This run uses the IHP SG13G2 PDK with a modified .lib file. The gates' delay, capacitance and power values were changed, so the results differ from those of the original IHP SG13G2. The other PDK files (.lef, .gds, wire RC) are unchanged.

File: config.mk
export PLATFORM = ihp-sg13g2
export DESIGN_NAME = dsa_simd_sched_fsm_flat
export DESIGN_NICKNAME = d
export VERILOG_FILES = /design/src/rtl/dsa_simd_pkg.sv /design/src/rtl/dsa_simd_sched_fsm_if.sv /design/src/rtl/dsa_simd_lane_mask.sv /design/src/rtl/dsa_simd_sched_fsm.sv /design/src/flat_wrapper.sv
export SDC_FILE = /design/constraint.sdc
export NUM_CORES = 1
export LEC_CHECK = 0
export ABC_AREA = 0
export BUFFER_PORTS_ARGS = -buffer_cell sg13g2_buf_4
export CAP_MARGIN = 20
export CORE_MARGIN = 20
export CORE_UTILIZATION = 35
export DETAILED_ROUTE_END_ITERATION = 16
export GPL_TIMING_DRIVEN = 0
export LIB_FILES = /design/modified/sg13g2_stdcell_typ_1p20V_25C.lib
export RECOVER_POWER = 100
export SLEW_MARGIN = 20
export SYNTH_ARGS = -nofsm -noshare
export SYNTH_HDL_FRONTEND = slang
export SYNTH_SLANG_ARGS = --single-unit
File: constraint.sdc
create_clock -name clk -period 2.5 [get_ports clk]
set_input_delay 0.125 -clock clk [delete_from_list [all_inputs] [get_ports clk]]
set_output_delay 0.125 -clock clk [all_outputs]
set_load 0.01 [all_outputs]
File: src/rtl/dsa_simd_pkg.sv
// Shared types and helpers for the bilinear-interpolation SIMD scheduler.
package dsa_simd_pkg;

  typedef enum logic [3:0] {
    S_IDLE,
    S_INIT,
    S_STEP_WAIT,
    S_REQ_FETCH,
    S_WAIT_FETCH,
    S_START_DP,
    S_WAIT_DP,
    S_WRITE,
    S_NEXT,
    S_DONE
  } state_t;

  // Lane index must be able to hold the full lane count SIMD_WIDTH.
  function automatic int lane_idx_w(input int sw);
    return $clog2(sw) + 1;
  endfunction

  function automatic logic [63:0] sat_inc(input logic [63:0] v, input int w);
    logic [63:0] max_v;
    max_v = (w >= 64) ? '1 : ((64'd1 << w) - 64'd1);
    return (v >= max_v) ? max_v : v + 64'd1;
  endfunction

endpackage

File: src/rtl/dsa_simd_sched_fsm_if.sv
// Control/handshake bundle between the SIMD scheduler, the register block and the fetch/datapath units.
interface dsa_simd_sched_fsm_if #(
  parameter int SIMD_WIDTH = 4,
  parameter int COORD_W    = 16,
  parameter int CNT_W      = 32
);
  import dsa_simd_pkg::*;
  localparam int LANE_IDX_W = lane_idx_w(SIMD_WIDTH);

  logic                  enable;
  logic                  abort;
  logic                  step_mode;
  logic                  step_go;
  logic [COORD_W-1:0]    img_width_out;
  logic [COORD_W-1:0]    img_height_out;
  logic                  fetch_req;
  logic                  fetch_done;
  logic                  dp_start;
  logic                  dp_done;
  logic                  wr_valid;
  logic                  wr_ready;
  logic [LANE_IDX_W-1:0] wr_index;
  logic [SIMD_WIDTH-1:0] lane_mask;
  logic [COORD_W-1:0]    current_x;
  logic [COORD_W-1:0]    current_y;
  logic                  busy;
  logic                  ready;
  logic                  aborted;
  logic [CNT_W-1:0]      groups_done;
  logic [CNT_W-1:0]      stall_cycles;

  // master: the scheduler itself; slave: registers plus fetch/datapath/writer
  modport master (
    input  enable, abort, step_mode, step_go, img_width_out, img_height_out,
    input  fetch_done, dp_done, wr_ready,
    output fetch_req, dp_start, wr_valid, wr_index, lane_mask, current_x, current_y,
    output busy, ready, aborted, groups_done, stall_cycles
  );

  modport slave (
    output enable, abort, step_mode, step_go, img_width_out, img_height_out,
    output fetch_done, dp_done, wr_ready,
    input  fetch_req, dp_start, wr_valid, wr_index, lane_mask, current_x, current_y,
    input  busy, ready, aborted, groups_done, stall_cycles
  );
endinterface

File: src/rtl/dsa_simd_lane_mask.sv
// Active-lane count and mask for a group starting at column x of a row of the given width.
module dsa_simd_lane_mask
  import dsa_simd_pkg::*;
#(
  parameter int SIMD_WIDTH = 4,
  parameter int COORD_W    = 16,
  parameter int LANE_IDX_W = lane_idx_w(SIMD_WIDTH)
) (
  input  logic [COORD_W-1:0]    width,
  input  logic [COORD_W-1:0]    x,
  output logic [LANE_IDX_W-1:0] lane_n,
  output logic [SIMD_WIDTH-1:0] lane_mask
);
  localparam logic [COORD_W:0] SW_EXT = (COORD_W + 1)'(SIMD_WIDTH);

  logic [COORD_W:0] remaining;

  assign remaining = {1'b0, width} - {1'b0, x};
  // Below SIMD_WIDTH the remainder always fits in the lane index width.
  assign lane_n    = (remaining >= SW_EXT) ? LANE_IDX_W'(SIMD_WIDTH)
                                           : remaining[LANE_IDX_W-1:0];

  for (genvar gi = 0; gi < SIMD_WIDTH; gi++) begin : g_mask
    assign lane_mask[gi] = (LANE_IDX_W'(gi) < lane_n);
  end

endmodule

File: src/rtl/dsa_simd_sched_fsm.sv
// SIMD group scheduler: walks the output image in lane groups, sequencing fetch, datapath and
// per-lane writeback, with abort, single-step and performance counters.
module dsa_simd_sched_fsm
  import dsa_simd_pkg::*;
#(
  parameter int SIMD_WIDTH = 4,
  parameter int COORD_W    = 16,
  parameter int CNT_W      = 32
) (
  input  logic                 clk,
  input  logic                 rst,
  dsa_simd_sched_fsm_if.master bus
);
  localparam int               LANE_IDX_W = lane_idx_w(SIMD_WIDTH);
  localparam logic [COORD_W:0] SW_EXT     = (COORD_W + 1)'(SIMD_WIDTH);
  localparam logic [COORD_W-1:0] ONE_C    = COORD_W'(1);

  state_t                state_reg;
  logic [COORD_W-1:0]    w_reg, h_reg, x_reg, y_reg;
  logic                  abort_pend_reg;
  logic [LANE_IDX_W-1:0] wr_index_reg;
  logic [SIMD_WIDTH-1:0] lane_mask_reg;
  logic                  busy_reg, ready_reg, aborted_reg;
  logic [CNT_W-1:0]      groups_done_reg, stall_cycles_reg;

  logic [LANE_IDX_W-1:0] lane_n;
  logic [SIMD_WIDTH-1:0] lane_mask_next;
  logic [COORD_W:0]      x_step;
  logic                  abort_now, last_col, last_row, last_lane, stall_cond;
  state_t                launch_state;

  dsa_simd_lane_mask #(
    .SIMD_WIDTH (SIMD_WIDTH),
    .COORD_W    (COORD_W),
    .LANE_IDX_W (LANE_IDX_W)
  ) u_lane_mask (
    .width     (w_reg),
    .x         (x_reg),
    .lane_n    (lane_n),
    .lane_mask (lane_mask_next)
  );

  // x_step is one bit wider so a group near the top of the coordinate range cannot wrap.
  assign x_step       = {1'b0, x_reg} + SW_EXT;
  assign last_col     = (x_step >= {1'b0, w_reg});
  assign last_row     = (y_reg == h_reg - ONE_C);
  assign last_lane    = (wr_index_reg == lane_n - LANE_IDX_W'(1));
  assign abort_now    = abort_pend_reg | bus.abort;
  assign launch_state = bus.step_mode ? S_STEP_WAIT : S_REQ_FETCH;
  assign stall_cond   = (state_reg == S_WAIT_FETCH) || (state_reg == S_WAIT_DP) ||
                        ((state_reg == S_WRITE) && !bus.wr_ready);

  always_ff @(posedge clk or posedge rst) begin
    if (rst) begin
      state_reg        <= S_IDLE;
      w_reg            <= '0;
      h_reg            <= '0;
      x_reg            <= '0;
      y_reg            <= '0;
      abort_pend_reg   <= 1'b0;
      wr_index_reg     <= '0;
      lane_mask_reg    <= '1;
      busy_reg         <= 1'b0;
      ready_reg        <= 1'b0;
      aborted_reg      <= 1'b0;
      groups_done_reg  <= '0;
      stall_cycles_reg <= '0;
    end else begin
      if (busy_reg && bus.abort) abort_pend_reg <= 1'b1;
      if (stall_cond) stall_cycles_reg <= CNT_W'(sat_inc(64'(stall_cycles_reg), CNT_W));

      unique case (state_reg)
        S_IDLE: if (bus.enable) begin
          w_reg            <= bus.img_width_out;
          h_reg            <= bus.img_height_out;
          x_reg            <= '0;
          y_reg            <= '0;
          groups_done_reg  <= '0;
          stall_cycles_reg <= '0;
          aborted_reg      <= 1'b0;
          abort_pend_reg   <= 1'b0;
          busy_reg         <= 1'b1;
          state_reg        <= S_INIT;
        end
        S_INIT: begin
          if (w_reg == '0 || h_reg == '0) begin
            state_reg <= S_DONE; busy_reg <= 1'b0; ready_reg <= 1'b1; abort_pend_reg <= 1'b0;
          end else if (abort_now) begin
            state_reg <= S_DONE; busy_reg <= 1'b0; aborted_reg <= 1'b1; abort_pend_reg <= 1'b0;
          end else begin
            state_reg <= launch_state;
          end
        end
        S_STEP_WAIT: begin
          lane_mask_reg <= lane_mask_next;
          if (abort_now) begin
            state_reg <= S_DONE; busy_reg <= 1'b0; aborted_reg <= 1'b1; abort_pend_reg <= 1'b0;
          end else if (bus.step_go) begin
            state_reg <= S_REQ_FETCH;
          end
        end
        S_REQ_FETCH: begin
          lane_mask_reg <= lane_mask_next;
          state_reg     <= S_WAIT_FETCH;
        end
        S_WAIT_FETCH: begin
          if (abort_now) begin
            state_reg <= S_DONE; busy_reg <= 1'b0; aborted_reg <= 1'b1; abort_pend_reg <= 1'b0;
          end else if (bus.fetch_done) begin
            state_reg <= S_START_DP;
          end
        end
        S_START_DP: begin
          wr_index_reg <= '0;
          state_reg    <= S_WAIT_DP;
        end
        S_WAIT_DP: begin
          if (abort_now) begin
            state_reg <= S_DONE; busy_reg <= 1'b0; aborted_reg <= 1'b1; abort_pend_reg <= 1'b0;
          end else if (bus.dp_done) begin
            state_reg <= S_WRITE;
          end
        end
        // Abort stays pending here so a group is always written in full.
        S_WRITE: if (bus.wr_ready) begin
          if (last_lane) state_reg <= S_NEXT;
          else           wr_index_reg <= wr_index_reg + LANE_IDX_W'(1);
        end
        S_NEXT: begin
          groups_done_reg <= CNT_W'(sat_inc(64'(groups_done_reg), CNT_W));
          if (last_col) begin
            x_reg <= '0;
            y_reg <= y_reg + ONE_C;
          end else begin
            x_reg <= x_step[COORD_W-1:0];
          end
          if (last_row && last_col) begin
            state_reg <= S_DONE; busy_reg <= 1'b0; ready_reg <= 1'b1; abort_pend_reg <= 1'b0;
          end else if (abort_now) begin
            state_reg <= S_DONE; busy_reg <= 1'b0; aborted_reg <= 1'b1; abort_pend_reg <= 1'b0;
          end else begin
            state_reg <= launch_state;
          end
        end
        S_DONE: if (!bus.enable) begin
          state_reg <= S_IDLE;
          ready_reg <= 1'b0;
        end
        default: state_reg <= S_IDLE;
      endcase
    end
  end

  assign bus.fetch_req    = (state_reg == S_REQ_FETCH);
  assign bus.dp_start     = (state_reg == S_START_DP);
  assign bus.wr_valid     = (state_reg == S_WRITE);
  assign bus.wr_index     = wr_index_reg;
  assign bus.lane_mask    = lane_mask_reg;
  assign bus.current_x    = x_reg;
  assign bus.current_y    = y_reg;
  assign bus.busy         = busy_reg;
  assign bus.ready        = ready_reg;
  assign bus.aborted      = aborted_reg;
  assign bus.groups_done  = groups_done_reg;
  assign bus.stall_cycles = stall_cycles_reg;

endmodule

File: src/flat_wrapper.sv
// flat-port wrapper written by rule: the top's interface ports become plain ports
module dsa_simd_sched_fsm_flat import dsa_simd_pkg::*;
#(
  parameter int SIMD_WIDTH = 4,
  parameter int COORD_W    = 16,
  parameter int CNT_W      = 32
)
  (clk, rst, bus_enable, bus_abort, bus_step_mode, bus_step_go, bus_img_width_out, bus_img_height_out, bus_fetch_done, bus_dp_done, bus_wr_ready, bus_fetch_req, bus_dp_start, bus_wr_valid, bus_wr_index, bus_lane_mask, bus_current_x, bus_current_y, bus_busy, bus_ready, bus_aborted, bus_groups_done, bus_stall_cycles);
  dsa_simd_sched_fsm_if #(.SIMD_WIDTH(SIMD_WIDTH), .COORD_W(COORD_W), .CNT_W(CNT_W)) bus_i ();
  input  logic clk;
  input  logic rst;
  input wire logic [$bits(bus_i.enable)-1:0] bus_enable;
  input wire logic [$bits(bus_i.abort)-1:0] bus_abort;
  input wire logic [$bits(bus_i.step_mode)-1:0] bus_step_mode;
  input wire logic [$bits(bus_i.step_go)-1:0] bus_step_go;
  input wire logic [$bits(bus_i.img_width_out)-1:0] bus_img_width_out;
  input wire logic [$bits(bus_i.img_height_out)-1:0] bus_img_height_out;
  input wire logic [$bits(bus_i.fetch_done)-1:0] bus_fetch_done;
  input wire logic [$bits(bus_i.dp_done)-1:0] bus_dp_done;
  input wire logic [$bits(bus_i.wr_ready)-1:0] bus_wr_ready;
  output wire logic [$bits(bus_i.fetch_req)-1:0] bus_fetch_req;
  output wire logic [$bits(bus_i.dp_start)-1:0] bus_dp_start;
  output wire logic [$bits(bus_i.wr_valid)-1:0] bus_wr_valid;
  output wire logic [$bits(bus_i.wr_index)-1:0] bus_wr_index;
  output wire logic [$bits(bus_i.lane_mask)-1:0] bus_lane_mask;
  output wire logic [$bits(bus_i.current_x)-1:0] bus_current_x;
  output wire logic [$bits(bus_i.current_y)-1:0] bus_current_y;
  output wire logic [$bits(bus_i.busy)-1:0] bus_busy;
  output wire logic [$bits(bus_i.ready)-1:0] bus_ready;
  output wire logic [$bits(bus_i.aborted)-1:0] bus_aborted;
  output wire logic [$bits(bus_i.groups_done)-1:0] bus_groups_done;
  output wire logic [$bits(bus_i.stall_cycles)-1:0] bus_stall_cycles;
  assign bus_i.enable = bus_enable;
  assign bus_i.abort = bus_abort;
  assign bus_i.step_mode = bus_step_mode;
  assign bus_i.step_go = bus_step_go;
  assign bus_i.img_width_out = bus_img_width_out;
  assign bus_i.img_height_out = bus_img_height_out;
  assign bus_i.fetch_done = bus_fetch_done;
  assign bus_i.dp_done = bus_dp_done;
  assign bus_i.wr_ready = bus_wr_ready;
  assign bus_fetch_req = bus_i.fetch_req;
  assign bus_dp_start = bus_i.dp_start;
  assign bus_wr_valid = bus_i.wr_valid;
  assign bus_wr_index = bus_i.wr_index;
  assign bus_lane_mask = bus_i.lane_mask;
  assign bus_current_x = bus_i.current_x;
  assign bus_current_y = bus_i.current_y;
  assign bus_busy = bus_i.busy;
  assign bus_ready = bus_i.ready;
  assign bus_aborted = bus_i.aborted;
  assign bus_groups_done = bus_i.groups_done;
  assign bus_stall_cycles = bus_i.stall_cycles;
  dsa_simd_sched_fsm #(.SIMD_WIDTH(SIMD_WIDTH), .COORD_W(COORD_W), .CNT_W(CNT_W)) u_core (.clk(clk), .rst(rst), .bus(bus_i));
endmodule
File: ihp-sg13g2_excerpts/config.mk
# Some lines of ihp-sg13g2/config.mk
# A value set with ?= is a default, which the design's own settings replace.
export DONT_USE_CELLS += \
sg13g2_lgcp_1 \
sg13g2_sighold \
sg13g2_slgcp_1 \
sg13g2_dfrbp_2
export IO_PLACER_V ?= Metal2
export IO_PLACER_H ?= Metal3
export CORE_MARGIN ?= 17.5
export PLACE_DENSITY ?= 0.65
export MIN_ROUTING_LAYER    ?= Metal2
export MAX_ROUTING_LAYER    ?= Metal5
File: ihp-sg13g2_excerpts/tech.lef
# Some lines of ihp-sg13g2/lef/sg13g2_tech.lef
LAYER Metal1
  TYPE ROUTING ;
  DIRECTION HORIZONTAL ;
  PITCH 0.42 ;
  WIDTH 0.16 ;
END Metal1
LAYER Metal2
  TYPE ROUTING ;
  DIRECTION VERTICAL ;
  PITCH 0.48 ;
  WIDTH 0.20 ;
END Metal2
LAYER Metal3
  TYPE ROUTING ;
  DIRECTION HORIZONTAL ;
  PITCH 0.42 ;
  WIDTH 0.20 ;
END Metal3
LAYER Metal4
  TYPE ROUTING ;
  DIRECTION VERTICAL ;
  PITCH 0.48 ;
  WIDTH 0.20 ;
END Metal4
LAYER Metal5
  TYPE ROUTING ;
  DIRECTION HORIZONTAL ;
  PITCH 0.42 ;
  WIDTH 0.20 ;
END Metal5
# Some lines of ihp-sg13g2/lef/sg13g2_stdcell.lef
SITE CoreSite
  CLASS CORE ;
  SIZE 0.48 BY 3.78 ;
END CoreSite
File: ihp-sg13g2_excerpts/setRC.tcl
# Some lines of ihp-sg13g2/setRC.tcl
# Resistance in kohm and capacitance in pF, per um of wire. Final timing uses extracted values instead.
set_layer_rc -layer Metal2 -resistance 2.53519E-03 -capacitance 1.69121E-04
set_layer_rc -layer Metal3 -resistance 1.54329E-03 -capacitance 1.82832E-04
set_layer_rc -layer Metal4 -resistance 6.31424E-04 -capacitance 1.66454E-04
set_layer_rc -layer Metal5 -resistance 6.84051E-04 -capacitance 8.57431E-05
set_wire_rc -signal -resistance 2.07259E-03 -capacitance 1.73072E-04
set_wire_rc -clock -resistance 2.48603E-03 -capacitance 1.44812E-04
File: ihp-sg13g2_excerpts/modified/cells.lib
/* Modified .lib (not the original IHP SG13G2 values) */
/* An excerpt, not the whole library; the values are the modified ones that the flow read. It holds,
   for a selection of cell families, the type with the most instances after synthesis of run 1. Some
   cells of the worst setup path after layout of run 1 are included. Some of that path's arcs have
   their delay table, with only the index points near the path's slews and loads. Further tables are
   examples, with their first few index points only. Everything else is left out. */
/* /design/modified/sg13g2_stdcell_typ_1p20V_25C.lib (modified) */
library (sg13g2_stdcell_typ_1p20V_25C) {
  delay_model : table_lookup;
  capacitive_load_unit (1,pf);
  leakage_power_unit : "1pW";
  time_unit : "1ns";
  voltage_unit : "1V";
  input_threshold_pct_fall : 50;
  input_threshold_pct_rise : 50;
  nom_voltage : 1.2;
  output_threshold_pct_fall : 50;
  output_threshold_pct_rise : 50;
  slew_lower_threshold_pct_fall : 20;
  slew_lower_threshold_pct_rise : 20;
  slew_upper_threshold_pct_fall : 80;
  slew_upper_threshold_pct_rise : 80;
  power_lut_template (POWER_7x7ds1) {
    variable_1 : input_transition_time;
    variable_2 : total_output_net_capacitance;
  }
  lu_table_template (TIMING_DELAY_7x7ds1) {
    variable_1 : input_net_transition;
    variable_2 : total_output_net_capacitance;
  }
  power_lut_template (passive_POWER_7x1ds1) {
    variable_1 : input_transition_time;
  }
  cell (sg13g2_a21oi_1) {
    area : 9.072;
    cell_leakage_power : 138.517;
    pin (Y) {
      direction : "output";
      function : "!((A1*A2)+B1)";
      max_capacitance : 0.3;
      internal_power () {
        related_pin : "B1";
        rise_power (POWER_7x7ds1) {
          index_1 ("0.0186, 0.0966");
          index_2 ("0.001, 0.0234, 0.039");
          values ( \
            "0.00224888, 0.00269757, 0.00265618", \
            "0.00218927, 0.00244801, 0.00249617" \
          );
        }
      }
    }
    pin (A1) {
      direction : "input";
      capacitance : 0.00355643;
      rise_capacitance : 0.00352339;
      fall_capacitance : 0.00358947;
    }
    pin (A2) {
      direction : "input";
      capacitance : 0.0035984;
      rise_capacitance : 0.00365307;
      fall_capacitance : 0.00354373;
    }
    pin (B1) {
      direction : "input";
      capacitance : 0.00339638;
      rise_capacitance : 0.00347958;
      fall_capacitance : 0.00331319;
    }
  }
  cell (sg13g2_a21oi_2) {
    area : 14.5152;
    pin (Y) {
      direction : "output";
      function : "!((A1*A2)+B1)";
      max_capacitance : 0.6;
      timing () {
        related_pin : "A2";
        timing_sense : negative_unate;
        timing_type : combinational;
        cell_rise (TIMING_DELAY_7x7ds1) {
          index_1 ("0.0186, 0.0966");
          index_2 ("0.001, 0.0468, 0.078");
          values ( \
            "0.0413063, 0.150436, 0.223603", \
            "0.0636244, 0.177273, 0.250544" \
          );
        }
      }
    }
    pin (A1) {
      direction : "input";
      capacitance : 0.00685939;
      rise_capacitance : 0.00679457;
      fall_capacitance : 0.00692419;
    }
    pin (A2) {
      direction : "input";
      capacitance : 0.00717473;
      rise_capacitance : 0.0072822;
      fall_capacitance : 0.00706726;
    }
    pin (B1) {
      direction : "input";
      capacitance : 0.00665533;
      rise_capacitance : 0.00682235;
      fall_capacitance : 0.0064883;
    }
  }
  cell (sg13g2_and2_1) {
    area : 9.072;
    cell_leakage_power : 203.663;
    pin (X) {
      direction : "output";
      function : "(A*B)";
      max_capacitance : 0.3;
    }
    pin (A) {
      direction : "input";
      capacitance : 0.00264426;
      rise_capacitance : 0.00264614;
      fall_capacitance : 0.00264237;
    }
    pin (B) {
      direction : "input";
      capacitance : 0.00263756;
      rise_capacitance : 0.00269308;
      fall_capacitance : 0.00258205;
    }
  }
  cell (sg13g2_and4_1) {
    area : 14.5152;
    pin (X) {
      direction : "output";
      function : "(A*B*C*D)";
      max_capacitance : 0.3;
      timing () {
        related_pin : "C";
        timing_sense : positive_unate;
        timing_type : combinational;
        cell_rise (TIMING_DELAY_7x7ds1) {
          index_1 ("0.0966, 0.174");
          index_2 ("0.001, 0.0234, 0.039");
          values ( \
            "0.155786, 0.235115, 0.278282", \
            "0.176283, 0.256702, 0.299986" \
          );
        }
      }
    }
    pin (A) {
      direction : "input";
      capacitance : 0.00246456;
      rise_capacitance : 0.00245066;
      fall_capacitance : 0.00247847;
    }
    pin (B) {
      direction : "input";
      capacitance : 0.00259562;
      rise_capacitance : 0.00263147;
      fall_capacitance : 0.00255976;
    }
    pin (C) {
      direction : "input";
      capacitance : 0.00259084;
      rise_capacitance : 0.00263637;
      fall_capacitance : 0.00254531;
    }
    pin (D) {
      direction : "input";
      capacitance : 0.00259912;
      rise_capacitance : 0.00265446;
      fall_capacitance : 0.00254376;
    }
  }
  cell (sg13g2_buf_1) {
    area : 7.2576;
    cell_leakage_power : 143.412;
    pin (X) {
      direction : "output";
      function : "A";
      max_capacitance : 0.3;
      timing () {
        related_pin : "A";
        timing_sense : positive_unate;
        timing_type : combinational;
        cell_rise (TIMING_DELAY_7x7ds1) {
          index_1 ("0.0186, 0.0966");
          index_2 ("0.001, 0.0234, 0.039, 0.0648, 0.108");
          values ( \
            "0.0422458, 0.0980178, 0.135057, 0.196196, 0.298324", \
            "0.0705282, 0.126844, 0.163944, 0.224986, 0.32727" \
          );
        }
      }
    }
    pin (A) {
      direction : "input";
      capacitance : 0.00205968;
      rise_capacitance : 0.00208638;
      fall_capacitance : 0.00203299;
    }
  }
  cell (sg13g2_dfrbpq_1) {
    area : 48.9888;
    cell_leakage_power : 454.359;
    pin (Q) {
      direction : "output";
      function : "IQ";
      max_capacitance : 0.3;
      timing () {
        related_pin : "CLK";
        timing_sense : non_unate;
        timing_type : rising_edge;
        cell_rise (TIMING_DELAY_7x7ds1) {
          index_1 ("0.0186, 0.0966");
          index_2 ("0.001, 0.0234");
          values ( \
            "0.0844085, 0.11964", \
            "0.104697, 0.140239" \
          );
        }
      }
    }
    pin (CLK) {
      direction : "input";
      capacitance : 0.00326822;
      rise_capacitance : 0.00350383;
      fall_capacitance : 0.00299334;
      internal_power () {
        rise_power (passive_POWER_7x1ds1) {
          index_1 ("0.0186, 0.0966, 0.174");
          values ( \
            "0.0140294, 0.0135388, 0.0135724" \
          );
        }
      }
    }
    pin (D) {
      direction : "input";
      capacitance : 0.00167515;
      rise_capacitance : 0.00166325;
      fall_capacitance : 0.00168707;
    }
    pin (RESET_B) {
      direction : "input";
      capacitance : 0.00600226;
      rise_capacitance : 0.00601398;
      fall_capacitance : 0.00599249;
    }
    ff (IQ,IQN) {
      clear : "RESET_B'";
      clocked_on : "CLK";
      next_state : "D";
    }
  }
  cell (sg13g2_inv_1) {
    area : 5.4432;
    cell_leakage_power : 62.3732;
    pin (Y) {
      direction : "output";
      function : "!(A)";
      max_capacitance : 0.3;
      timing () {
        related_pin : "A";
        timing_sense : negative_unate;
        timing_type : combinational;
        cell_rise (TIMING_DELAY_7x7ds1) {
          index_1 ("0.0186, 0.0966, 0.174");
          index_2 ("0.001, 0.0234, 0.039");
          values ( \
            "0.0158348, 0.0653706, 0.0986655", \
            "0.0306717, 0.0980818, 0.132703", \
            "0.0380837, 0.123993, 0.162652" \
          );
        }
      }
    }
    pin (A) {
      direction : "input";
      capacitance : 0.00286745;
      rise_capacitance : 0.0029192;
      fall_capacitance : 0.00281571;
    }
  }
  cell (sg13g2_mux2_1) {
    area : 18.144;
    cell_leakage_power : 315.314;
    pin (X) {
      direction : "output";
      function : "(!S*A0)+(S*A1)";
      max_capacitance : 0.3;
      timing () {
        related_pin : "A0";
        timing_sense : positive_unate;
        timing_type : combinational;
        cell_rise (TIMING_DELAY_7x7ds1) {
          index_1 ("0.0186, 0.0966, 0.174");
          index_2 ("0.001, 0.0234, 0.039");
          values ( \
            "0.074652, 0.141382, 0.183326", \
            "0.108209, 0.175254, 0.217289", \
            "0.131045, 0.198933, 0.241104" \
          );
        }
      }
    }
    pin (A0) {
      direction : "input";
      capacitance : 0.00219663;
      rise_capacitance : 0.00223018;
      fall_capacitance : 0.00216308;
    }
    pin (A1) {
      direction : "input";
      capacitance : 0.00227884;
      rise_capacitance : 0.00231225;
      fall_capacitance : 0.00224543;
    }
    pin (S) {
      direction : "input";
      capacitance : 0.00398974;
      rise_capacitance : 0.00402631;
      fall_capacitance : 0.00395318;
    }
  }
  cell (sg13g2_nand2_1) {
    area : 7.2576;
    cell_leakage_power : 68.2463;
    pin (Y) {
      direction : "output";
      function : "!(A*B)";
      max_capacitance : 0.3;
    }
    pin (A) {
      direction : "input";
      capacitance : 0.00222217;
      rise_capacitance : 0.00225428;
      fall_capacitance : 0.00219005;
    }
    pin (B) {
      direction : "input";
      capacitance : 0.00229315;
      rise_capacitance : 0.00238394;
      fall_capacitance : 0.00220235;
    }
  }
  cell (sg13g2_nand2b_1) {
    area : 9.072;
    pin (Y) {
      direction : "output";
      function : "!(!A_N*B)";
      max_capacitance : 0.3;
      timing () {
        related_pin : "B";
        timing_sense : negative_unate;
        timing_type : combinational;
        cell_rise (TIMING_DELAY_7x7ds1) {
          index_1 ("0.0186, 0.0966");
          index_2 ("0.001, 0.0234");
          values ( \
            "0.0183097, 0.063341", \
            "0.0366374, 0.0936796" \
          );
        }
      }
    }
    pin (A_N) {
      direction : "input";
      capacitance : 0.00172648;
      rise_capacitance : 0.00174952;
      fall_capacitance : 0.00170344;
    }
    pin (B) {
      direction : "input";
      capacitance : 0.00232953;
      rise_capacitance : 0.00242066;
      fall_capacitance : 0.00223842;
    }
  }
  cell (sg13g2_nor2_1) {
    area : 7.2576;
    cell_leakage_power : 123.556;
    pin (Y) {
      direction : "output";
      function : "!(A+B)";
      max_capacitance : 0.3;
    }
    pin (A) {
      direction : "input";
      capacitance : 0.00294946;
      rise_capacitance : 0.00292181;
      fall_capacitance : 0.0029771;
    }
    pin (B) {
      direction : "input";
      capacitance : 0.00283149;
      rise_capacitance : 0.00290299;
      fall_capacitance : 0.00275998;
    }
  }
  cell (sg13g2_nor2b_1) {
    area : 9.072;
    pin (Y) {
      direction : "output";
      function : "!(A+!B_N)";
      max_capacitance : 0.3;
      timing () {
        related_pin : "B_N";
        timing_sense : positive_unate;
        timing_type : combinational;
        cell_fall (TIMING_DELAY_7x7ds1) {
          index_1 ("0.0186, 0.0966");
          index_2 ("0.001, 0.0234");
          values ( \
            "0.0606966, 0.116307", \
            "0.0950935, 0.15192" \
          );
        }
      }
    }
    pin (A) {
      direction : "input";
      capacitance : 0.00283578;
      rise_capacitance : 0.00290746;
      fall_capacitance : 0.00276409;
    }
    pin (B_N) {
      direction : "input";
      capacitance : 0.00219795;
      rise_capacitance : 0.00222725;
      fall_capacitance : 0.00216867;
    }
  }
  cell (sg13g2_o21ai_1) {
    area : 9.072;
    cell_leakage_power : 86.1152;
    pin (Y) {
      direction : "output";
      function : "!((A1+A2)*B1)";
      max_capacitance : 0.3;
      timing () {
        related_pin : "A1";
        timing_sense : negative_unate;
        timing_type : combinational;
        cell_fall (TIMING_DELAY_7x7ds1) {
          index_1 ("0.0186, 0.0966, 0.174");
          index_2 ("0.001, 0.0234, 0.039");
          values ( \
            "0.0356839, 0.108866, 0.158694", \
            "0.0563734, 0.135947, 0.186136", \
            "0.0692122, 0.158849, 0.211021" \
          );
        }
      }
      internal_power () {
        related_pin : "B1";
        rise_power (POWER_7x7ds1) {
          index_1 ("0.0186, 0.0966, 0.174");
          index_2 ("0.001, 0.0234, 0.039");
          values ( \
            "0.00182971, 0.00238457, 0.00237633", \
            "0.00166401, 0.00212956, 0.00217166", \
            "0.00182421, 0.00197327, 0.00212059" \
          );
        }
      }
    }
    pin (A1) {
      direction : "input";
      capacitance : 0.00279839;
      rise_capacitance : 0.00287527;
      fall_capacitance : 0.0027215;
    }
    pin (A2) {
      direction : "input";
      capacitance : 0.0027727;
      rise_capacitance : 0.00292786;
      fall_capacitance : 0.00261754;
    }
    pin (B1) {
      direction : "input";
      capacitance : 0.00266399;
      rise_capacitance : 0.00273868;
      fall_capacitance : 0.0025893;
    }
  }
  cell (sg13g2_or2_1) {
    area : 9.072;
    cell_leakage_power : 102.257;
    pin (X) {
      direction : "output";
      function : "(A+B)";
      max_capacitance : 0.3;
      timing () {
        related_pin : "A";
        timing_sense : positive_unate;
        timing_type : combinational;
        cell_rise (TIMING_DELAY_7x7ds1) {
          index_1 ("0.0186, 0.0966, 0.174");
          index_2 ("0.001, 0.0234");
          values ( \
            "0.0450934, 0.0978728", \
            "0.0748243, 0.128022", \
            "0.0939976, 0.147891" \
          );
        }
      }
    }
    pin (A) {
      direction : "input";
      capacitance : 0.00234531;
      rise_capacitance : 0.00233634;
      fall_capacitance : 0.00235428;
    }
    pin (B) {
      direction : "input";
      capacitance : 0.00218226;
      rise_capacitance : 0.00223151;
      fall_capacitance : 0.00213301;
    }
  }
  cell (sg13g2_tielo) {
    area : 7.2576;
    cell_leakage_power : 87.929;
    pin (L_LO) {
      direction : "output";
      function : "0";
    }
  }
  cell (sg13g2_xnor2_1) {
    area : 14.5152;
    cell_leakage_power : 149.971;
    pin (Y) {
      direction : "output";
      function : "!(A^B)";
      max_capacitance : 0.3;
      timing () {
        related_pin : "A";
        timing_sense : non_unate;
        timing_type : combinational;
        cell_rise (TIMING_DELAY_7x7ds1) {
          index_1 ("0.0186, 0.0966");
          index_2 ("0.001, 0.0234");
          values ( \
            "0.0397092, 0.136083", \
            "0.0598146, 0.159566" \
          );
        }
      }
    }
    pin (A) {
      direction : "input";
      capacitance : 0.00477852;
      rise_capacitance : 0.00480673;
      fall_capacitance : 0.00475031;
    }
    pin (B) {
      direction : "input";
      capacitance : 0.00432506;
      rise_capacitance : 0.00434317;
      fall_capacitance : 0.00430696;
    }
  }
}
The following results are with the modified .lib, not the original.
---- The excerpt's cells in the synthesized netlist of run 1 ----
instances and area
  library cell                   count  total area (um2)
  dfrbpq_1                       141    6907.4
  o21ai_1                        136    1233.8
  nand2_1                        97     704.0
  a21oi_1                        94     852.8
  nor2_1                         90     653.2
  inv_1                          78     424.6
  buf_1                          71     515.3
  mux2_1                         38     689.5
  nand2b_1                       38     344.7
  and2_1                         35     317.5
  xnor2_1                        25     362.9
  nor2b_1                        19     172.4
  or2_1                          12     108.9
  and4_1                         9      130.6
  a21oi_2                        8      116.1
  tielo                          1      7.3
  types not in the excerpt (23)  316    3822.4
  all cells                      1208   17363.3

---- Cell delays on the worst setup path of the routed design of run 1 ----
With extracted wires. A load is pins plus wire; the timer also models wire resistance, so a delay can differ from the table's value at that load.
launch
  path type ............................... reg2reg
  clock arrival at the launching flip-flop .. 0.2928 ns
arc by arc
  library cell  arc       edge in and out  wire delay to the input (ns)  slew at the input (ns)  fanout  output load (pF)  cell delay (ns)  output arrival (ns)
  dfrbpq_1      CLK to Q  rise to rise     0.0000                        0.0217                  3       0.0194            0.1142           0.4070
  buf_8         A to X    rise to rise     0.0001                        0.0467                  3       0.0099            0.0620           0.4691
  buf_1         A to X    rise to rise     0.0001                        0.0169                  8       0.0359            0.1268           0.5960
  and4_1        C to X    rise to rise     0.0002                        0.1289                  1       0.0045            0.1767           0.7729
  buf_4         A to X    rise to rise     0.0000                        0.0428                  3       0.0183            0.0832           0.8562
  buf_1         A to X    rise to rise     0.0001                        0.0301                  8       0.0401            0.1414           0.9977
  nand2_1       B to Y    rise to fall     0.0010                        0.1432                  4       0.0200            0.1162           1.1148
  a221oi_1      B1 to Y   fall to rise     0.0002                        0.0998                  1       0.0056            0.1331           1.2481
  a221oi_1      B2 to Y   rise to fall     0.0001                        0.1106                  2       0.0081            0.0944           1.3426
  nor2b_1       B_N to Y  fall to fall     0.0001                        0.0791                  1       0.0042            0.0955           1.4382
  a221oi_1      B1 to Y   fall to rise     0.0000                        0.0292                  1       0.0039            0.1014           1.5396
  buf_2         A to X    rise to rise     0.0000                        0.0956                  2       0.0231            0.1080           1.6476
  o21ai_1       A1 to Y   rise to fall     0.0008                        0.0498                  1       0.0053            0.0585           1.7069
  buf_4         A to X    fall to fall     0.0000                        0.0402                  5       0.0368            0.0826           1.7895
  a21oi_2       A2 to Y   fall to rise     0.0010                        0.0357                  7       0.0513            0.1659           1.9564
  buf_8         A to X    rise to rise     0.0018                        0.1878                  3       0.0153            0.1082           2.0664
  buf_1         A to X    rise to rise     0.0001                        0.0249                  8       0.0488            0.1604           2.2269
  buf_8         A to X    rise to rise     0.0003                        0.1729                  3       0.0133            0.1045           2.3317
  buf_1         A to X    rise to rise     0.0001                        0.0236                  8       0.0347            0.1265           2.4583
  nand3_1       A to Y    rise to fall     0.0003                        0.1248                  1       0.0037            0.0657           2.5243
  nand2b_1      B to Y    fall to rise     0.0000                        0.0500                  1       0.0020            0.0280           2.5523
at the end point
  data arrival time ....................... 2.5523 ns
  data required time ...................... 2.7334 ns
  path slack .............................. 0.1812 ns

The following results are with the modified .lib, not the original.
==> impl_metrics.json, run 1 <==
{
  "layout_setup_ws_ps": 181.2,
  "yosysTopAreaCell": "dfrbpq_1",
  "maxCapViolCount": 0,
  "drv_fanout": 1,
  "first_global_vias": 9565,
  "drv_slew": 0,
  "min_from": "bus_step_mode",
  "pwr-share-clk": 0.285,
  "synthFlopType": "dfrbpq_1",
  "dr.pass1.iters": 4,
  "period_share": 0.9275,
  "grt-ovfl-total": 0,
  "dp.cells": 1430,
  "holdPathEnd": "u_core.state_reg[0]$_DFFE_PP0P_",
  "place.gp.congestion": 0.5225,
  "p_sw_w": 0.002702,
  "relSlewSlack": 0.8003,
  "fmax_mhz": 431.2,
  "synth_top_area_frac": 0.3978,
  "start_util": 0.3564,
  "hold_class": "primary input to flip-flop",
  "clk_latency_ps": 300,
  "cp_max_fo": 8,
  "syn_area_per_cell_um2": 14.37,
  "cts.clk_slew.worst_paths_ps": 20,
  "vias": 9720,
  "dpl_worst_slack_ps": 97.20,
  "ys.warnings.count": 1,
  "cts_tree": "built",
  "synth_cell_types": 39,
  "p_int_w": 0.007952,
  "final_cells": 1528,
  "grt_max_degree": 17,
  "cts-root-buf": "buf_8",
  "critPathCaptureType": "flip-flop",
  "area_growth_pct": 23.04,
  "drc": 0,
  "die-area_um2": 69030,
  "ff2ff_path_depth": 20,
  "pin_count": 150,
  "antenna_found_initial": 0,
  "rsz0062_at_grt": "no",
  "place_hpwl_um": 35540,
  "worstPathArrival_ps": 2550,
  "peakVddDrop_mv": 11.81,
  "dieWidth_um": 262.7,
  "synth.area.top_cells": "dfrbpq_1 40%, o21ai_1 7.1%, a21oi_1 4.9%",
  "syn-cell-area_um2": 17360,
  "fin_area_um2": 21360,
  "cts_resized": 0,
  "drtAntennaViolNets": 0,
  "clock_sinks": 141,
  "finalPower_w": 0.01066,
  "fin_skew_ps": 4.031,
  "hold_ws_ps": 27.59,
  "leakagePower_nw": 2656,
  "tapCellCount": 0,
  "via_per_inst": 6.361,
  "crit_path_top_delay_cell": "and4_1",
  "synth_seq_area_share": 0.3978,
  "numCtsBuffers": 49,
  "nets": 1558,
  "p_sw_frac": 0.2536,
  "regToRegStartpoint": "u_core.bus.current_x[3]$_DFFE_PP0P_",
  "p_seq_frac": 0.449,
  "grt_pass1_wl_um": 68390,
  "hold_viol": 0,
  "max_stage_delay_ps": 180,
  "cp_cell_sequence": "buf_8 > buf_1 > and4_1 > buf_4 > buf_1 > nand2_1 > a221oi_1 > a221oi_1 > nor2b_1 > a221oi_1 > buf_2 > o21ai_1 > buf_4 > a21oi_2 > buf_8 > buf_1 > buf_8 > buf_1 > nand3_1 > nand2b_1",
  "critPathMostFrequentCell": "buf_1",
  "placed_cell_area_um2": 20030,
  "crit_required_ps": 2730,
  "antennaDiodeCount": 0,
  "r2r_slack_ps": 180,
  "yosysMostFrequentCell": "dfrbpq_1",
  "ys_ff_latch": 141,
  "nFillCells": 3046,
  "io_buffers": 146,
  "cts_max_path_buffers": 3,
  "finalSetupViolations": 0,
  "drt_iter0_drc": 502,
  "r2r-end": "u_core.bus.current_y[5]$_DFFE_PP0P_",
  "row_count": 58,
  "violations": "max-fanout violations",
  "routedWlPerCell_um": 29.77,
  "htree_num_levels": 5,
  "core_um2": 48720,
  "worst_slew_pin_slew_ps": 500.6,
  "syn_inst": 1208,
  "drt_wl_total_um": 45500,
  "groute.usage.overall": 0.08559,
  "final_layout_size_suffix_gt1_frac": 0.1014,
  "die_h_um": 262.7,
  "p_per_area_nw_per_um2": 498.8,
  "comb_power_share": 0.265,
  "outcome": "finished with violations",
  "min_path_cells": 4,
  "startpoint_type": "flip-flop",
  "layout_min_cycle_time_ps": 2319,
  "path_class": "flip-flop to flip-flop",
  "ys_top_cells_by_count": "141 x dfrbpq_1, 136 x o21ai_1, 97 x nand2_1"
}
## how the worst max path moves through the flow
stage | end | slack, ps | from | cells past startpoint
after global placement | u_core.w_reg[10]$_DFFE_PP0P_ | -730 | rst | 2
after CTS | u_core.bus.current_y[5]$_DFFE_PP0P_ | 80 | u_core.bus.current_x[5]$_DFFE_PP0P_ | 19
after floorplan | u_core.abort_pend_reg$_DFF_PP0_ | 250 | rst | 1
after detailed placement | u_core.bus.current_y[5]$_DFFE_PP0P_ | 100 | u_core.bus.current_x[5]$_DFFE_PP0P_ | 19
after global routing | u_core.bus.current_y[1]$_DFFE_PP0P_ | 3 | u_core.bus.current_x[3]$_DFFE_PP0P_ | 20
final | u_core.bus.current_y[5]$_DFFE_PP0P_ | 180 | u_core.bus.current_x[3]$_DFFE_PP0P_ | 20
## power by group through the flow
stage          Clock (W)  Sequential [W]  Combinational, W
2_1_floorplan          0         0.00481           0.00194
3_3_place_gp           0         0.00485           0.00271
3_5_place_dp           0         0.00482           0.00288
4_1_cts          0.00308         0.00480           0.00293
5_1_grt          0.00318         0.00482           0.00313
6_report         0.00304         0.00479           0.00283
## layout make-up
type,instances,area [um^2],area share
inverter,78,424.6,0.01987
clock buffer,62,1693,0.07924
timing repair buffer,257,2455,0.1149
sequential,141,6907,0.3233
tie,2,14.52,0.0006794
buffer,115,1078,0.05045
multi-input combinational,873,8793,0.4115
## logic make-up (layout without fill, tap and decap cells)
| logic type | count (synthesis) | count (layout) | share of synthesized area |
|---|---|---|---|
| multiplexers | 38 | 38 | 0.03971 |
| buffers and inverters | 193 | 512 | 0.09039 |
| XOR/XNOR | 43 | 43 | 0.03595 |
| other | 1 | 2 | 0.0004180 |
| flip-flops | 141 | 141 | 0.3978 |
| AND/OR/NAND/NOR | 500 | 500 | 0.2690 |
| AO/OA/AOI/OAI | 292 | 292 | 0.1667 |
## worst max-delay path, delay by kind of cell, from the launching register on
| kind | cells | cell delay [ps] |
|---|---|---|
| buffers and inverters | 10 | 1100 |
| flip-flops | 1 | 110 |
| AND/OR/NAND/NOR | 5 | 500 |
| AO/OA/AOI/OAI | 5 | 550 |
## through the flow
step | util | TNS, ps
detailed placement | 0.4112 | 0
global route | 0.4385 | 0
global placement | 0.4000 | -90100
floorplan | - | 0
finish | 0.4385 | 0
CTS | 0.4567 | 0
## cells in the final DEF, fill, tap and decap left out, drive strengths merged, types with 17 or more instances in the layout
cell type    instances
buf                398
dfrbpq             141
o21ai              136
a21oi              102
nand2              100
nor2                93
inv                 78
nand3               54
nand4               40
mux2                38
nand2b              38
and2                35
nor3                33
dlygate4sd3         32
nor4                29
xnor2               25
a21o                24
nor2b               20
xor2                18
a221oi              17
and3                17
## metal layers
| layer | wire length [um] | vias to the layer above | GRT usage |
|---|---|---|---|
| Metal1 | - | 4916 | - |
| Metal2 | 23670 | 4520 | 0.2154 |
| Metal3 | 20130 | 284 | 0.1348 |
| Metal4 | 1692 | 0 | 0.0007532 |
| Metal5 | 0 | - | 0 |
## repair_timing
action	CTS	global route
setup endpoints to repair	0	8
hold endpoints to repair	32	0
setup buffers	0	4
hold buffers	32	0
(Power assumes the default switching activity.)
==> run 2: changes to the inputs <==
==> constraint.sdc (replaced) <==
create_clock -name clk -period 1.9 [get_ports clk]
set_input_delay 0.095 -clock clk [delete_from_list [all_inputs] [get_ports clk]]
set_output_delay 0.095 -clock clk [all_outputs]
set_load 0.01 [all_outputs]
The following results are with the modified .lib, not the original.
==> impl_metrics.json, run 2 (synthesis results as in run 1) <==
{
  "outcome": "finished with violations",
  "violations": "max-fanout violations",
  "drt_iter0_drc": 435,
  "finalSetupViolations": 0,
  "rsz0062_at_grt": "yes",
  "start_util": 0.3564,
  "cts_tree": "built",
  "comb_power_share": 0.278,
  "die-area_um2": 69030,
  "wl_metal3_um": 20050,
  "nets": 1594,
  "worstPathArrival_ps": 2060,
  "drv_fanout": 1,
  "utilization": 0.4645,
  "maxCapViolCount": 0,
  "first_global_vias": 9739,
  "antennaDiodeCount": 0,
  "critPathMostFrequentCell": "buf_16",
  "cp_max_fo": 8,
  "groute.usage.overall": 0.08623,
  "core_um2": 48720,
  "drc": 0,
  "p_int_w": 0.01068,
  "drv_slew": 0,
  "crit_path_top_delay_cell": "a221oi_1",
  "fin_skew_ps": 6.681,
  "dpl_worst_slack_ps": -506.5,
  "drt_wl_total_um": 46080,
  "grt-ovfl-total": 0,
  "peakVddDrop_mv": 10.65,
  "critPathCaptureType": "flip-flop",
  "dieWidth_um": 262.7,
  "grt_max_degree": 17,
  "clock_sinks": 141,
  "area_growth_pct": 30.33,
  "nFillCells": 2973,
  "finalPower_w": 0.01431,
  "die_h_um": 262.7,
  "place_hpwl_um": 35390,
  "p_sw_frac": 0.2534,
  "grt_pass1_wl_um": 69360,
  "startpoint_type": "flip-flop",
  "htree_num_levels": 5,
  "antenna_found_initial": 0,
  "period_share": 0.9652,
  "p_seq_frac": 0.441,
  "cts-root-buf": "buf_8",
  "hold_viol": 0,
  "crit_required_ps": 2130,
  "p_sw_w": 0.003625,
  "metal2_length_um": 24310,
  "routedWlPerCell_um": 29.46,
  "leakagePower_nw": 2570,
  "via_per_inst": 6.338,
  "layout_min_cycle_time_ps": 1834,
  "clk_latency_ps": 300,
  "cts.clk_slew.worst_paths_ps": 30,
  "fmax_mhz": 545.3,
  "cts_max_path_buffers": 3,
  "place.gp.congestion": 0.5233,
  "io_buffers": 146,
  "relSlewSlack": 0.8087,
  "dr.pass1.iters": 5,
  "max_stage_delay_ps": 170,
  "hold_class": "primary input to flip-flop",
  "path_class": "flip-flop to flip-flop",
  "mostFrequentLayoutCell": "buf_1",
  "vias": 9912,
  "p_per_area_nw_per_um2": 632.2,
  "cp_cell_sequence": "buf_16 > nand4_1 > buf_4 > buf_16 > nor2_1 > a221oi_1 > a221oi_1 > nor2b_2 > a221oi_1 > buf_2 > o21ai_1 > buf_4 > buf_8 > buf_8 > nand2_2 > buf_8 > buf_16 > buf_16 > nor4_2 > a21o_1",
  "most-common-layout-cells": "197 x buf_1, 138 x dfrbpq_1, 136 x o21ai_1",
  "pin_count": 150,
  "drtAntennaViolNets": 0,
  "layout_setup_ws_ps": 66.15,
  "tapCellCount": 0,
  "row_count": 58,
  "pwr-share-clk": 0.281,
  "metal4_length_um": 1665,
  "final_layout_size_suffix_gt1_frac": 0.1765,
  "worst_slew_pin_slew_ps": 479.8,
  "numCtsBuffers": 49
}
[run 2: per-stage QoR]
step	hold WS [ps]	TNS [ps]	area, um^2	cells
after CTS	0.4553	0	22410	1536
final	22.34	0	22630	1564
after global placement	169.3	0	19490	1355
after detailed placement	172.7	-8882	20040	1430
after global routing	2.892	-38.23	22630	1564
after floorplan	155.3	0	17370	1209
[run 2: cell type report]
class | count | area, um^2 | share of cell area
timing repair buffer | 294 | 3514 | 0.1553
inverter | 78 | 424.6 | 0.01876
sequential | 141 | 6913 | 0.3055
multi-input combinational | 873 | 8894 | 0.3930
clock buffer | 62 | 1693 | 0.07480
tie | 2 | 14.52 | 0.0006414
buffer | 114 | 1178 | 0.05203
[run 2: critical path: cells and delay by family (launching register included)]
family	cells	cell delay, ps
AOI/OAI and AO/OA	5	440
DFF	1	110
buffers and inverters	10	690
and+or+nand+nor	5	520
[run 2: what timing repair did]
| item | 4_1_cts | 5_1_grt |
|---|---|---|
| pin swaps | 6 | 13 |
| setup buffers | 10 | 29 |
| resized for setup | 15 | 34 |
| hold buffers | 34 | 0 |
| endpoints found under the setup margin | 43 | 71 |
| hold endpoints to repair | 34 | 0 |
[run 2: worst paths after layout]
kind,depth (start not counted),end,slack [ps],start
max,20,u_core.bus.current_x[12]$_DFFE_PP0P_,70,u_core.bus.current_x[5]$_DFFE_PP0P_
min,3,u_core.abort_pend_reg$_DFF_PP0_,20,bus_abort
max reg2reg,20,u_core.bus.current_x[12]$_DFFE_PP0P_,70,u_core.bus.current_x[5]$_DFFE_PP0P_
min reg2reg,2,u_core.bus.aborted$_DFFE_PP0P_,170,u_core.bus.aborted$_DFFE_PP0P_
max in group asynchronous,7,u_core.bus.current_y[0]$_DFFE_PP0P_,820,rst
min in group asynchronous,4,u_core.bus.groups_done[13]$_DFFE_PP0P_,350,rst
[run 2: metal layers]
layer | part of all wire | track usage
Metal2 | 0.53 | 0.2161
Metal3 | 0.44 | 0.1359
Metal4 | 0.036 | 0.001444
Metal5 | 0.0011 | 0
[run 2: power by group through the flow]
| stage | clock network, W | logic (W) | registers (W) |
|---|---|---|---|
| 2_1_floorplan | 0 | 0.00256 | 0.00631 |
| 3_3_place_gp | 0 | 0.00356 | 0.00636 |
| 3_5_place_dp | 0 | 0.00378 | 0.00634 |
| 4_1_cts | 0.00406 | 0.00387 | 0.00631 |
| 5_1_grt | 0.00421 | 0.00434 | 0.00635 |
| 6_report | 0.00402 | 0.00398 | 0.00631 |
==> run 3: changes to the inputs <==
--- a/config.mk
+++ b/config.mk
@@ -8,11 +8,15 @@
 export ABC_AREA = 0
 export BUFFER_PORTS_ARGS = -buffer_cell sg13g2_buf_4
 export CAP_MARGIN = 20
+export CELL_PAD_IN_SITES_DETAIL_PLACEMENT = 1
+export CELL_PAD_IN_SITES_GLOBAL_PLACEMENT = 1
+export CORE_ASPECT_RATIO = 0.75
 export CORE_MARGIN = 20
 export CORE_UTILIZATION = 35
 export DETAILED_ROUTE_END_ITERATION = 16
 export GPL_TIMING_DRIVEN = 0
 export LIB_FILES = /design/modified/sg13g2_stdcell_typ_1p20V_25C.lib
+export PLACE_DENSITY_LB_ADDON = 0.1
 export RECOVER_POWER = 100
 export SLEW_MARGIN = 20
 export SYNTH_ARGS = -nofsm -noshare
The following results are with the modified .lib, not the original.
==> impl_metrics.json, run 3 (synthesis results as in run 1) <==
{
  "outcome": "finished with violations",
  "violations": "max-fanout violations, negative setup slack",
  "critPathCaptureType": "output port",
  "dr.pass1.iters": 4,
  "clock_sinks": 141,
  "io_buffers": 146,
  "maxCapViolCount": 0,
  "path_class": "flip-flop to output port",
  "drv_fanout": 1,
  "fin_skew_ps": 7.811,
  "nets": 1620,
  "drc": 0,
  "vias": 9923,
  "drt_wl_total_um": 52000,
  "min_from": "bus_enable",
  "regToRegStartpoint": "u_core.bus.groups_done[0]$_DFFE_PP0P_",
  "period_share": 1.011,
  "most-common-layout-cells": "288 x buf_1, 139 x dfrbpq_1, 136 x o21ai_1",
  "layout_min_cycle_time_ps": 1921,
  "die_h_um": 232.9,
  "hold_class": "primary input to flip-flop",
  "hold_viol": 0,
  "max_stage_delay_ps": 100,
  "p_seq_frac": 0.437,
  "cts_max_path_buffers": 3,
  "p_sw_w": 0.003764,
  "finalSetupTns_ps": -21.03,
  "routedWlPerCell_um": 32.70,
  "holdPathEnd": "u_core.state_reg[2]$_DFFE_PP0P_",
  "pin_count": 150,
  "drtAntennaViolNets": 0,
  "core_um2": 48540,
  "row_count": 50,
  "place_hpwl_um": 39490,
  "die-area_um2": 69210,
  "ff2ff_path_depth": 16,
  "path_delay_family": "buffers and inverters",
  "leakagePower_nw": 2362,
  "drv_slew": 0,
  "p_per_area_nw_per_um2": 643.5,
  "drt_iter0_drc": 421,
  "critPathLaunch": "u_core.bus.current_x[5]$_DFFE_PP0P_",
  "dpl_worst_slack_ps": -627.4,
  "final_layout_size_suffix_gt1_frac": 0.1371,
  "grt_max_degree": 17,
  "area_growth_pct": 29.50,
  "crit_path_top_delay_cell": "dfrbpq_2",
  "peakVddDrop_mv": 16.47,
  "comb_power_share": 0.286,
  "crit_required_ps": 1800,
  "rsz0062_at_grt": "yes",
  "antennaDiodeCount": 0,
  "clk_latency_ps": 300,
  "tapCellCount": 0,
  "grt-ovfl-total": 0,
  "pwr-share-clk": 0.278,
  "first_global_vias": 10440,
  "via_per_inst": 6.241,
  "fmax_mhz": 520.6,
  "worstPathArrival_ps": 1830,
  "cts-root-buf": "buf_8",
  "numCtsBuffers": 49,
  "critPathMostFrequentCell": "buf_1",
  "place.gp.congestion": 0.5187,
  "p_sw_frac": 0.2602,
  "start_util": 0.3578,
  "p_int_w": 0.01070,
  "relSlewSlack": 0.7659,
  "cts.clk_slew.worst_paths_ps": 30,
  "layout_setup_ws_ps": -21.03,
  "r2r-end": "u_core.bus.groups_done[16]$_DFFE_PP0P_",
  "r2r_slack_ps": 100,
  "dieWidth_um": 297.2,
  "groute.usage.overall": 0.09676,
  "antenna_found_initial": 0,
  "startpoint_type": "flip-flop",
  "min_path_cells": 4,
  "cp_max_fo": 2,
  "grt_pass1_wl_um": 77950,
  "mostFrequentLayoutCell": "buf_1",
  "finalSetupViolations": 1,
  "cts_tree": "built",
  "critical_path_buf_inv_count": 25,
  "worst_slew_pin_slew_ps": 587.1,
  "htree_num_levels": 5
}
-- run 3: cell count changes in the layout (fill, tap and decap cells not counted), sizes merged --
cell | before | now
dlygate4sd3 | 34 | 35
buf | 433 | 458
-- run 3: per-stage QoR --
stage               power, W  hold slack [ps]  cells  area (um^2)    util
floorplan           0.008867            155.3   1209        17370       -
CTS                  0.01441            65.35   1542        22510  0.4638
finish               0.01447            83.56   1590        22490  0.4633
global route         0.01515            72.57   1590        22490  0.4633
global placement     0.01003            167.8   1355        19490  0.4016
detailed placement   0.01027            173.8   1430        20040  0.4128
-- run 3: per-layer routing --
layer	GRT usage	wire, um	share of wire
Metal2	0.2275	26500	0.51
Metal3	0.1650	24560	0.47
Metal4	0.0009938	945	0.018
Metal5	0	0	0
-- run 3: layout make-up --
type                    instances  area [um^2]
inverters                      78        424.6
fillers                      3381        26050
clock buffers                  62         1693
multi-input cells             873         8956
flip-flops and latches        141         6911
repair buffers                319         3270
plain buffers                 115         1217
tie cells                       2        14.52
-- run 3: worst max-delay path by stage --
stage | end | depth (start not counted)
6_report | bus_current_x[5] | 25
3_5_place_dp | u_core.bus.current_y[1]$_DFFE_PP0P_ | 19
3_3_place_gp | u_core.h_reg[4]$_DFFE_PP0P_ | 2
2_1_floorplan | u_core.state_reg[1]$_DFFE_PP0P_ | 13
5_1_grt | bus_current_x[5] | 25
4_1_cts | u_core.bus.current_x[12]$_DFFE_PP0P_ | 19
-- run 3: what timing repair did --
action	CTS	global route
pin swaps	5	17
cloned	0	0
hold buffers	35	0
setup buffers	15	48
gates resized for setup	24	41
endpoints found under the hold margin	35	0
setup endpoints to repair	52	83
-- run 3: worst register-to-register path: cells and delay by family (launching register included) --
kind / cells / stage delay (ps)
buf+inv: 6 / 520
compound gates: 2 / 120
simple gates: 8 / 980
flops: 1 / 110
-- run 3: power by group through the flow --
stage	combinational [W]	clock, W	sequential [W]
final	0.00413	0.00402	0.00632
after global routing	0.00458	0.00420	0.00637
after CTS	0.00403	0.00405	0.00633
after detailed placement	0.00391	0	0.00636
after global placement	0.00366	0	0.00637
after floorplan	0.00256	0	0.00631
